`src/rtl/program_loader.sv`:
```
// program_loader: receives a length-prefixed byte stream, writes little-endian 32-bit words to imem,
// then releases the core reset. PROGRAM_LOADER_CHECKSUM_EN adds a trailing XOR checksum byte.
module program_loader #(
    parameter logic [63:0] BASE_ADDR   = 64'h0,
    parameter int unsigned MAX_WORDS   = 256,
    parameter int unsigned HOLD_CYCLES = 4
) (
    input  logic        clk,
    input  logic        reset,
    input  logic [7:0]  rx_data,
    input  logic        rx_valid,
    output logic        rx_ready,
    output logic [63:0] imem_addr,
    output logic [31:0] imem_wdata,
    output logic        imem_we,
    output logic        pc_reset,
    output logic        busy,
    output logic        error
);

    typedef enum logic [2:0] {
        HDR0,
        HDR1,
        LOAD,
`ifdef PROGRAM_LOADER_CHECKSUM_EN
        CHK,
`endif
        HOLD,
        RUN,
        ERR
    } state_t;

    state_t      state;
    logic [15:0] word_count;
    logic [15:0] word_index;
    logic [1:0]  lane;
    logic [23:0] asm_word;
    logic [31:0] hold_cnt;
    logic        xfer;
    logic [15:0] hdr_count;

    assign xfer      = rx_valid && rx_ready;
    assign hdr_count = {rx_data, word_count[7:0]};

`ifdef PROGRAM_LOADER_CHECKSUM_EN
    logic [7:0] csum;

    always_ff @(posedge clk) begin
        if (reset) begin
            csum <= '0;
        end else if (xfer && (state == HDR0 || state == HDR1 || state == LOAD)) begin
            csum <= csum ^ rx_data;
        end
    end
`endif

    always_ff @(posedge clk) begin
        if (reset) begin
            state      <= HDR0;
            word_count <= '0;
            word_index <= '0;
            lane       <= '0;
            asm_word   <= '0;
            hold_cnt   <= '0;
            rx_ready   <= 1'b0;
            imem_addr  <= BASE_ADDR;
            imem_wdata <= '0;
            imem_we    <= 1'b0;
            pc_reset   <= 1'b1;
            busy       <= 1'b0;
            error      <= 1'b0;
        end else begin
            imem_we <= 1'b0;
            case (state)
                HDR0: begin
                    busy     <= 1'b1;
                    rx_ready <= 1'b1;
                    if (xfer) begin
                        word_count[7:0] <= rx_data;
                        state           <= HDR1;
                    end
                end
                HDR1: begin
                    if (xfer) begin
                        word_count[15:8] <= rx_data;
                        if (hdr_count == '0) begin
`ifdef PROGRAM_LOADER_CHECKSUM_EN
                            state <= CHK;
`else
                            state    <= HOLD;
                            rx_ready <= 1'b0;
`endif
                        end else if ({16'd0, hdr_count} > MAX_WORDS) begin
                            state    <= ERR;
                            rx_ready <= 1'b0;
                            busy     <= 1'b0;
                            error    <= 1'b1;
                        end else begin
                            state <= LOAD;
                        end
                    end
                end
                LOAD: begin
                    // Index reaches the count on the final word's write cycle; leave once it completes.
                    if (word_index == word_count) begin
`ifdef PROGRAM_LOADER_CHECKSUM_EN
                        state    <= CHK;
                        rx_ready <= 1'b1;
`else
                        state <= HOLD;
`endif
                    end else if (xfer) begin
                        lane <= lane + 2'd1;
                        case (lane)
                            2'd0: asm_word[7:0]   <= rx_data;
                            2'd1: asm_word[15:8]  <= rx_data;
                            2'd2: asm_word[23:16] <= rx_data;
                            default: begin
                                imem_we    <= 1'b1;
                                imem_wdata <= {rx_data, asm_word};
                                imem_addr  <= BASE_ADDR + {46'd0, word_index, 2'b00};
                                word_index <= word_index + 16'd1;
                                if (word_index + 16'd1 == word_count) begin
                                    rx_ready <= 1'b0;
                                end
                            end
                        endcase
                    end
                end
`ifdef PROGRAM_LOADER_CHECKSUM_EN
                CHK: begin
                    if (xfer) begin
                        rx_ready <= 1'b0;
                        if (rx_data == csum) begin
                            state <= HOLD;
                        end else begin
                            state <= ERR;
                            busy  <= 1'b0;
                            error <= 1'b1;
                        end
                    end
                end
`endif
                HOLD: begin
                    if (hold_cnt == HOLD_CYCLES - 1) begin
                        state    <= RUN;
                        pc_reset <= 1'b0;
                        busy     <= 1'b0;
                    end else begin
                        hold_cnt <= hold_cnt + 32'd1;
                    end
                end
                default: ;
            endcase
        end
    end

endmodule
```
`config.mk`:
```
export PLATFORM = asap7
export DESIGN_NAME = program_loader
export DESIGN_NICKNAME = d
export VERILOG_FILES = /design/src/rtl/program_loader.sv
export SDC_FILE = /design/constraint.sdc
export NUM_CORES = 1
export LEC_CHECK = 0
export BUFFER_PORTS_ARGS = -buffer_cell BUFx2_ASAP7_75t_R
export CAP_MARGIN = 20
export CORE_UTILIZATION = 63
export CORNER = WC
export CTS_CLUSTER_DIAMETER = 40
export DETAILED_ROUTE_END_ITERATION = 6
export PLACE_DENSITY = 0.91
export SYNTH_ARGS = -nofsm -noshare
export SYNTH_HDL_FRONTEND = slang
export SYNTH_SLANG_ARGS = --single-unit
```
`constraint.sdc`:
```
# times in ps, capacitances in fF
create_clock -name clk -period 930 [get_ports clk]
set_clock_uncertainty 5 [all_clocks]
set_input_delay 279 -clock clk [delete_from_list [all_inputs] [get_ports clk]]
set_output_delay 279 -clock clk [all_outputs]
set_load 2 [all_outputs]
```
==> impl_metrics.csv, run 1 <==
group,metric,value,unit
layout,final_core_util,64.4,%
routing,viasPerCell,7.43,
setup_path,startpoint_type,"flip-flop",
timing,setup_viol,0,
clocking,root_buffer,"BUFx4",
routing,drc,0,
timing,tightest_slew,219,ps
routing,num_vias,6813,
synthesis,synth.distinct_cells,34,
timing,period_minus_slack,661,ps
flow_run,max_cap_violations,0,
clocking,cts_resized,0,
synthesis,synth_area_leader_cell,"DFFHQNx1",
floorplanning,row_count,48,
clocking,insertion_delay,126,ps
floorplanning,ios,112,
grt,grt_max_degree,73,
clocking,numCtsBuffers,17,
setup_path,cp-startpoint,"word_index[8]",
layout,diodes,0,
power,irDropWorstVdd,1.49,mV
clocking,clkTransAtPathRegs,25,ps
synthesis,synth_seq_cells,146,
synthesis,async_reset_ff_share,0,%
clocking,numClockSinks,146,
placement,gp_congestion,0.574,
clocking,h-tree-depth,4,
timing,hold_viol,0,
power,power_density,3010,nW/µm²
clocking,cts_buffer_depth,2,
layout,fillers,864,
clocking,cts_hold_buffers,0,
hold_path,min_from,"hold_cnt[29]",
timing,whs,77.6,ps
setup_path,reg2reg_from,"word_index[8]",
floorplanning,die_w,15.2,µm
routing,dr.pass1.iters,4,
setup_path,crit_required,1025,ps
setup_path,cp_slowest_stage_delay,121,ps
layout,area_growth,0.0667,%
synthesis,syn_area_per_cell,0.125,µm²
synthesis,syn_area,109,µm²
placement,port_buffers,63,
routing,ant_nets,0,
synthesis,yosysTopAreaCellShare,38.9,%
grt,grt_pass1_wl,2.87,mm
floorplanning,dieArea,231,µm²
clocking,tritoncts,"built",
timing,fin_crit_sh,71.1,%
floorplanning,die_h,15.2,µm
synthesis,seq_area_frac_synth,38.9,%
timing,fin_setup_tns,0,ps
placement,place_hpwl,1.24,mm
setup_path,arrival,756,ps
setup_path,path_cells,"XNOR2x1, AND4x1, AND5x1, AO21x2, NOR2x2, BUFx5, NAND2x1, OA211x2",
timing,drv_slew,0,
timing,max_freq,1510,MHz
routing,totalWireLength,1.82,mm
timing,rsz0062_at_grt,"no",
run_status,status,"finished clean",
floorplanning,core_area,170,µm²
clocking,cts_setup_buffers,0,
hold_path,hold_path.class,"reg -> reg",
grt,grt_pass1_vias,6151,
setup_path,path_class,"reg -> reg",
synthesis,ys.flop_type,"DFFHQNx1",
grt,track_usage,9.55,%
routing,wire_per_inst,1.99,µm
setup_path,cp_max_fo,64,
setup_path,critPathSlowestCell,"DFFHQNx1",
synthesis,synth_area_leaders,"DFFHQNx1 39%, OA211x2 11%, BUFx2 9.2%, NAND2x1 7.4%, BUFx3 4.1%",
synthesis,ys_warn_count,1,
layout,nets,820,
layout,drive_gt1_share,33.6,%
grt,overflow,0,
setup_path,end_kind,"flip-flop",
routing,drtIter0Drc,154,
power,p_leak,1.48,µW
timing,relSlewSlack,31.4,%
floorplanning,start_util,64.4,%
placement,placed_area,103,µm²
synthesis,postSynthCellCount,875,
layout,final_cell_area,110,µm²
-- worst paths after layout --
check / end / slack (ps) / cells after the start
worst max-delay path: imem_wdata[10] / 269 / 8
worst min register to register: hold_cnt[29] / 78 / 1
worst min-delay path: hold_cnt[29] / 78 / 1
worst max register to register: imem_wdata[10] / 269 / 8
-- power by group --
part           total (µW)  internal (µW)  switching, µW
registers             151            149           1.99
clock network         157           98.5           58.7
logic                21.2           8.69           11.5
-- registers in the layout, summed over array words and instances, names as in the netlist --
name / count
imem_wdata: 32
error: 1
word_count: 16
pc_reset: 1
asm_word: 24
imem_addr: 16
word_index: 16
busy: 1
hold_cnt: 32
state: 3
rx_ready: 1
lane: 2
imem_we: 1
-- through the flow --
step / setup WS (ps) / cells / total power, µW
final: 269 / 917 / 330
after global routing: 264 / 917 / 337
after CTS: 292 / 917 / 330
after detailed placement: 206 / 886 / 177
after global placement: 218 / 886 / 177
after floorplan: 290 / 922 / 178
-- placed cells by master (no fill, tap or decap), types with 2 or more instances in the layout --
cell,instances
DFFHQNx1,146
OA211x2,102
NAND2x1,93
INVx1,79
BUFx2,65
TIELOx1,48
OR3x1,46
AND3x1,27
XNOR2x2,26
OAI21x1,22
OR4x1,19
OR2x2,18
BUFx10,18
AND4x1,16
NOR2x1,12
AND2x2,12
AO21x1,12
AND5x1,10
OA21x2,8
XOR2x2,5
AOI21x1,5
OR5x1,5
BUFx24,3
NOR3x1,2
AO31x2,2
INVx3,2
BUFx4f,2
INVx6,2
-- cells by family (layout without fill, tap and decap cells) --
logic type	count (synthesis)	in the layout	share of synthesized area, %
flops	146	146	38.9
simple gates	263	263	22.2
xor+xnor	32	32	4.70
other cells	1	48	0.0399
compound gates	155	155	16.5
buf+inv	278	177	17.8
-- cell type report --
class / count / area, µm² / area share (%)
Timing Repair Buffer: 66 / 4.93 / 4.50
Inverter: 80 / 3.54 / 3.23
Tap cell: 96 / 2.80 / 2.55
Tie cell: 48 / 2.10 / 1.92
Sequential cell: 146 / 42.6 / 38.9
Clock inverter: 6 / 0.802 / 0.732
Multi-Input combinational cell: 450 / 47.4 / 43.3
Clock buffer: 25 / 5.39 / 4.92
-- Yosys cell counts, types with 16 or more instances --
| master | n |
|---|---|
| NAND2x1 | 93 |
| OR4x1 | 19 |
| XNOR2x2 | 26 |
| OAI21x1 | 22 |
| BUFx3 | 51 |
| BUFx2 | 138 |
| INVx1 | 80 |
| AND4x1 | 16 |
| OR3x1 | 46 |
| OR2x2 | 18 |
| DFFHQNx1 | 146 |
| OA211x2 | 102 |
| AND3x1 | 27 |
-- layer usage --
| layer | up-vias | GRT usage (%) | part of all wire (%) | wire length [µm] |
|---|---|---|---|---|
| M6 | 0 | 0 | 0 | 0 |
| M2 | 3656 | 21.8 | 37 | 680 |
| M3 | 442 | 18.4 | 48 | 869 |
| M1 | 2629 | - | - | - |
| M4 | 86 | 3.43 | 12 | 210 |
| M7 | - | 0 | 0 | 0 |
| M5 | 0 | 3.02 | 3.3 | 60 |
-- worst max-delay path: cells and delay by family, from the launching register on --
kind	cells	cell delay, ps
flops	1	121
xor+xnor	1	59
compound gates	2	133
buf+inv	1	83
simple gates	4	204
(Power assumes the default switching activity.)
==> inputs of run 2 (changes only) <==
- ABC_AREA: default -> 1
- CORE_UTILIZATION: 63 -> 54
- PLACE_DENSITY: 0.91 -> 0.83
- clock period: 930 -> 570 ps (I/O delays scaled with it)
==> run 2 against run 1 <==
Sequential share of layout area down 7.5 points. Routed wire length up 15%. Critical path depth up 2. Critical endpoint is now imem_we. Critical path type unchanged. Largest power group is now sequential cells. Total power up 55%. Non-clock buffer count up 39. Register-to-register slack worse by 240 ps. Clock-buffer cell count down 8. Fmax up 22%.
==> impl_metrics.csv, run 2 <==
group,metric,value,unit
run_status,status,"finished clean",
clocking,root_buffer,"BUFx4",
synthesis,postSynthCellCount,1013,
clocking,h-tree-depth,4,
routing,wire_per_inst,1.75,µm
routing,viasPerCell,6.73,
synthesis,syn_area,124,µm²
routing,totalWireLength,2.09,mm
setup_path,reg2reg_depth,10,
hold_path,holdPathStages,1,
grt,grt_pass1_vias,7508,
setup_path,reg2reg_from,"word_index[0]",
setup_path,cp-startpoint,"word_index[0]",
routing,drc,0,
layout,instances_no_fill,1194,
power,power,512,µW
layout,mostFrequentLayoutCells,"157 x INVx1, 146 x DFFHQNx1, 125 x AOI21x1",
layout,layout_commonest_cell,"INVx1",
timing,drv_slew,0,
grt,track_usage,8.67,%
clocking,numClockSinks,146,
routing,num_vias,8030,
synthesis,synthTopCellsByCount,"158 x INVx1, 146 x DFFHQNx1, 125 x AOI21x1",
layout,diodes,0,
timing,relSlewSlack,43.2,%
power,p_leak,1.78,µW
floorplanning,ios,112,
power,p_comb_share,8.4,%
setup_path,crit_buf_inv,3,
synthesis,seq_area_frac_synth,34.2,%
timing,hold_viol,0,
layout,drive_gt1_share,23.5,%
clocking,clkTransAtPathRegs,27,ps
hold_path,holdPathEnd,"imem_addr[4]",
timing,max_freq,1850,MHz
placement,place_hpwl,1.56,mm
setup_path,critPathTopFamily,"simple AND/OR/NAND/NOR gates",
layout,final_cell_area,136,µm²
routing,dr.pass1.iters,4,
setup_path,startpoint_type,"flip-flop",
timing,rsz0062_at_grt,"no",
timing,tightest_slew,182,ps
power,power.share.clock,43.8,%
setup_path,cpMostUsedCell,"NOR2x1",
power,irDropWorstVdd,1.46,mV
routing,wl_m4,175,µm
placement,gp_congestion,0.566,
floorplanning,die_w,17.2,µm
layout,nets,1082,
layout,top_regs,"hold_cnt: 32 flops, imem_wdata: 32 flops, asm_word: 24 flops",
setup_path,crit_required,677,ps
routing,drtIter0Drc,161,
clocking,cts_hold_buffers,0,
clocking,cts_buffer_depth,2,
setup_path,path_class,"reg -> reg",
placement,dp.cells,1162,
hold_path,hold_path.class,"reg -> reg",
power,switching_power,141,µW
routing,wl_m3,1.03,mm
floorplanning,core_area,225,µm²
placement,port_buffers,63,
floorplanning,die_h,17.2,µm
grt,overflow,0,
setup_path,arrival,648,ps
routing,wl_m2,831,µm
floorplanning,dieArea,295,µm²
clocking,numCtsBuffers,17,
clocking,cts_resized,0,
grt,grt_pass1_wl,3.45,mm
power,p_int,369,µW
setup_path,cp_max_fo,40,
setup_path,end_kind,"flip-flop",
setup_path,critPathSlowestCell,"DFFHQNx1",
grt,grt_max_degree,46,
layout,area_growth,9.11,%
setup_path,path_cells,"INVx3, NOR2x1, OR2x2, NOR3x1, AND4x2, NOR2x2, NAND3x2, BUFx6f, BUFx3, NOR2x1",
synthesis,yosysTopAreaCellShare,34.2,%
synthesis,synth_seq_cells,146,
synthesis,syn_area_per_cell,0.123,µm²
floorplanning,row_count,55,
timing,setup_viol,0,
synthesis,async_reset_ff_share,0,%
timing,whs,72.9,ps
setup_path,ff2ff_setup_slack,29,ps
setup_path,cp_slowest_stage_delay,116,ps
floorplanning,start_util,55.4,%
routing,ant_nets,0,
flow_run,max_cap_violations,0,
synthesis,synth_area_leaders,"DFFHQNx1 34%, AOI21x1 12%, OAI21x1 8.6%, INVx1 5.6%, NAND2x1 5.4%",
clocking,cts_setup_buffers,0,
power,power_density,3770,nW/µm²
clocking,tritoncts,"built",
timing,period_minus_slack,541,ps
synthesis,synth.distinct_cells,34,
synthesis,ys.flop_type,"DFFHQNx1",
synthesis,synth_area_leader_cell,"DFFHQNx1",
power,p_seq_share,47.8,%
timing,fin_setup_tns,0,ps
synthesis,synth_most_common_cell,"INVx1",
clocking,insertion_delay,127,ps
hold_path,min_from,"imem_addr[4]",
synthesis,ys_warn_count,1,
power,swShare,27.5,%
placement,placed_area,129,µm²
setup_path,r2r_end,"imem_we",
timing,fin_crit_sh,94.9,%
run 2: changes by cell type after synthesis, moves of 44 or more:
cell	previous run	this run
AOI21x1	5	125
BUFx2	138	92
INVx1	80	158
NOR2x1	12	61
OA211x2	102	9
OAI21x1	22	92
OR3x1	46	2
run 2: logic make-up after synthesis:
family                 Yosys count  synth area share [%]
AND/OR/NAND/NOR                258                  20.4
XOR/XNOR                        55                  7.09
buffers and inverters          273                  12.9
AO/OA/AOI/OAI                  280                  25.3
flip-flops                     146                  34.2
other                            1                0.0352
run 2: final cells by class:
class / count / area, µm²
Clock inverter: 15 / 3.44
Fill cell: 1097 / 88.8
Clock buffer: 17 / 3.37
Inverter: 160 / 7.09
Timing Repair Buffer: 105 / 8.27
Sequential cell: 146 / 42.6
Tap cell: 110 / 3.21
Tie cell: 48 / 2.10
Multi-Input combinational cell: 593 / 65.7
run 2: worst max-delay path by stage:
stage                        endpoint  slack (ps)  depth (start not counted)
after floorplan              state[1]          60                          9
after global placement    asm_word[7]          44                         11
after detailed placement     state[1]          37                          9
after CTS                 asm_word[6]          33                         11
after global routing          imem_we          10                         10
final                         imem_we          29                         10
run 2: power by group through the flow:
stage	Clock (µW)	Sequential [µW]	Combinational, µW
floorplan	0	252	43.9
global placement	0	253	42.7
detailed placement	0	253	43.0
CTS	226	245	43.1
global route	234	244	45.4
finish	224	244	43.2
run 2: through the flow:
| stage | util (%) | worst slack, ps |
|---|---|---|
| 2_1_floorplan | - | 60.3 |
| 3_3_place_gp | 57.4 | 43.9 |
| 3_5_place_dp | 57.4 | 36.8 |
| 4_1_cts | 60.4 | 32.5 |
| 5_1_grt | 60.4 | 10.4 |
| 6_report | 60.4 | 28.9 |
run 2: per-layer routing:
metal	track usage [%]	vias up	share of wire (%)
M1	-	3257	-
M2	20.1	4306	40
M3	17.3	383	49
M4	2.58	84	8.4
M5	2.27	0	2.5
M6	0	0	0
M7	0	-	0
run 2: worst register-to-register path, delay by kind of cell, from the launching register on:
kind          cells  stage delay [ps]
flops             1              116
simple gates      7              230
buf+inv           3              177
==> inputs of run 3 (changes only) <==
- BUFFER_PORTS_ARGS: -buffer_cell BUFx2_ASAP7_75t_R -> -buffer_cell BUFx4_ASAP7_75t_R
- CORE_UTILIZATION: 54 -> 55
- CTS_BUF_LIST: default -> BUFx8_ASAP7_75t_R
- PLACE_DENSITY: 0.83 -> 0.84
==> run 3 against run 2 <==
Design area is 0.99% higher. Sequential power is essentially flat. Largest power group unchanged. First-iteration DRC count increased by 11%. Clock power shrank 9.4%. Critical endpoint is now imem_wdata[2].
==> impl_metrics.csv, run 3 (synthesized netlist as in run 2, its figures left out) <==
group,metric,value,unit
run_status,status,"finished clean",
routing,totalWireLength,2.07,mm
layout,nets,1076,
routing,wl_m3,1.01,mm
grt,grt_pass1_vias,7599,
clocking,h-tree-depth,4,
timing,tightest_slew,189,ps
routing,wire_per_inst,1.75,µm
grt,overflow,0,
setup_path,cp_max_fo,37,
setup_path,startpoint_type,"flip-flop",
timing,period_minus_slack,551,ps
power,power_density,3580,nW/µm²
setup_path,crit_required,632,ps
routing,drc,0,
hold_path,min_from,"imem_addr[8]",
clocking,tritoncts,"built",
placement,gp_congestion,0.566,
setup_path,r2r_end,"imem_wdata[2]",
timing,drv_slew,0,
routing,ant_nets,0,
placement,place_hpwl,1.55,mm
layout,area_growth,10.2,%
setup_path,end_kind,"flip-flop",
flow_run,max_cap_violations,0,
setup_path,ff2ff_setup_slack,19,ps
clocking,cts_buffer_depth,2,
setup_path,reg2reg_depth,10,
routing,num_vias,7950,
timing,rsz0062_at_grt,"no",
timing,relSlewSlack,40.9,%
layout,layout_commonest_cell,"INVx1",
grt,track_usage,9.10,%
floorplanning,die_w,17.0,µm
clocking,clkTransAtPathRegs,28,ps
floorplanning,dieArea,290,µm²
hold_path,holdPathStages,1,
hold_path,hold_path.class,"reg -> reg",
floorplanning,start_util,56.0,%
clocking,numCtsBuffers,17,
routing,wl_m4,194,µm
layout,diodes,0,
routing,dr.pass1.iters,4,
clocking,insertion_delay,93,ps
clocking,cts_setup_buffers,0,
layout,drive_gt1_share,23.1,%
timing,max_freq,1820,MHz
layout,top_regs,"hold_cnt: 32 flops, imem_wdata: 32 flops, asm_word: 24 flops",
clocking,numClockSinks,146,
setup_path,path_class,"reg -> reg",
timing,hold_viol,0,
hold_path,holdPathEnd,"imem_addr[8]",
floorplanning,ios,112,
clocking,cts_resized,0,
timing,whs,72.5,ps
grt,grt_max_degree,46,
timing,setup_viol,0,
routing,viasPerCell,6.69,
routing,drtIter0Drc,178,
routing,wl_m2,796,µm
clocking,root_buffer,"BUFx8",
setup_path,arrival,612,ps
placement,port_buffers,63,
power,p_leak,1.87,µW
floorplanning,row_count,55,
layout,mostFrequentLayoutCells,"157 x INVx1, 146 x DFFHQNx1, 125 x AOI21x1",
clocking,cts_hold_buffers,0,
floorplanning,core_area,222,µm²
grt,grt_pass1_wl,3.46,mm
power,irDropWorstVdd,1.70,mV
floorplanning,die_h,17.0,µm
setup_path,reg2reg_from,"word_index[0]",
timing,fin_crit_sh,96.6,%
timing,fin_setup_tns,0,ps
run 3: cell count changes in the layout (fill, tap and decap cells not counted), sizes merged:
cell,before,now
BUF,122,116
CKINVDC,9,10
INV,166,165
run 3: power by group:
group | leakage, µW | total [µW] | internal, µW | switching (µW)
Sequential | 0.369 | 244 | 242 | 2.04
Clock | 0.0849 | 203 | 94.3 | 109
Combinational | 1.42 | 43.4 | 16.1 | 25.9
Total | 1.87 | 490 | 352 | 137
run 3: layout make-up:
class / instances / area, µm²
Inverter: 160 / 7.09
Clock inverter: 15 / 3.67
Tap cell: 110 / 3.21
Fill cell: 1087 / 85.1
Multi-Input combinational cell: 593 / 65.7
Sequential cell: 146 / 42.6
Timing Repair Buffer: 99 / 9.77
Clock buffer: 17 / 2.97
Tie cell: 48 / 2.10
run 3: layer usage:
metal | up-vias | global-route usage, % | share of wire, %
M7 | - | 0 | 0
M6 | 0 | 0 | 0
M5 | 0 | 2.58 | 3.7
M4 | 83 | 3.03 | 9.4
M3 | 384 | 18.4 | 49
M2 | 4238 | 20.4 | 38
M1 | 3245 | - | -
run 3: worst max path at each step:
stage                     cells past startpoint     startpoint  slack, ps             end
after global placement                        9     rx_data[5]         32        state[1]
after floorplan                               9     rx_data[7]         60        state[1]
after detailed placement                      9     rx_data[5]         26        state[1]
final                                        10  word_index[0]         19   imem_wdata[2]
after CTS                                    10  word_index[0]         23  imem_wdata[10]
after global routing                         10  word_index[0]          3   imem_wdata[3]
run 3: worst max-delay path: stages, from the launching register on:
cell	delay [ps]
DFFHQNx1	111
INVx3	25
NOR2x1	25
OR2x2	43
NOR3x1	20
AND4x2	58
NOR2x2	35
NAND3x2	53
BUFx6f	68
OAI21x1	33
AOI21x1	23
run 3: stage by stage:
stage / total power [µW] / instance area [µm²] / worst slack, ps / std cells / utilization, %
after global placement: 296 / 130 / 31.7 / 1156 / 58.7
after floorplan: 296 / 126 / 60.3 / 1060 / -
final: 490 / 137 / 19.1 / 1188 / 61.7
after CTS: 492 / 137 / 23.3 / 1188 / 61.7
after detailed placement: 296 / 130 / 26.5 / 1156 / 58.7
after global routing: 502 / 137 / 2.68 / 1188 / 61.7
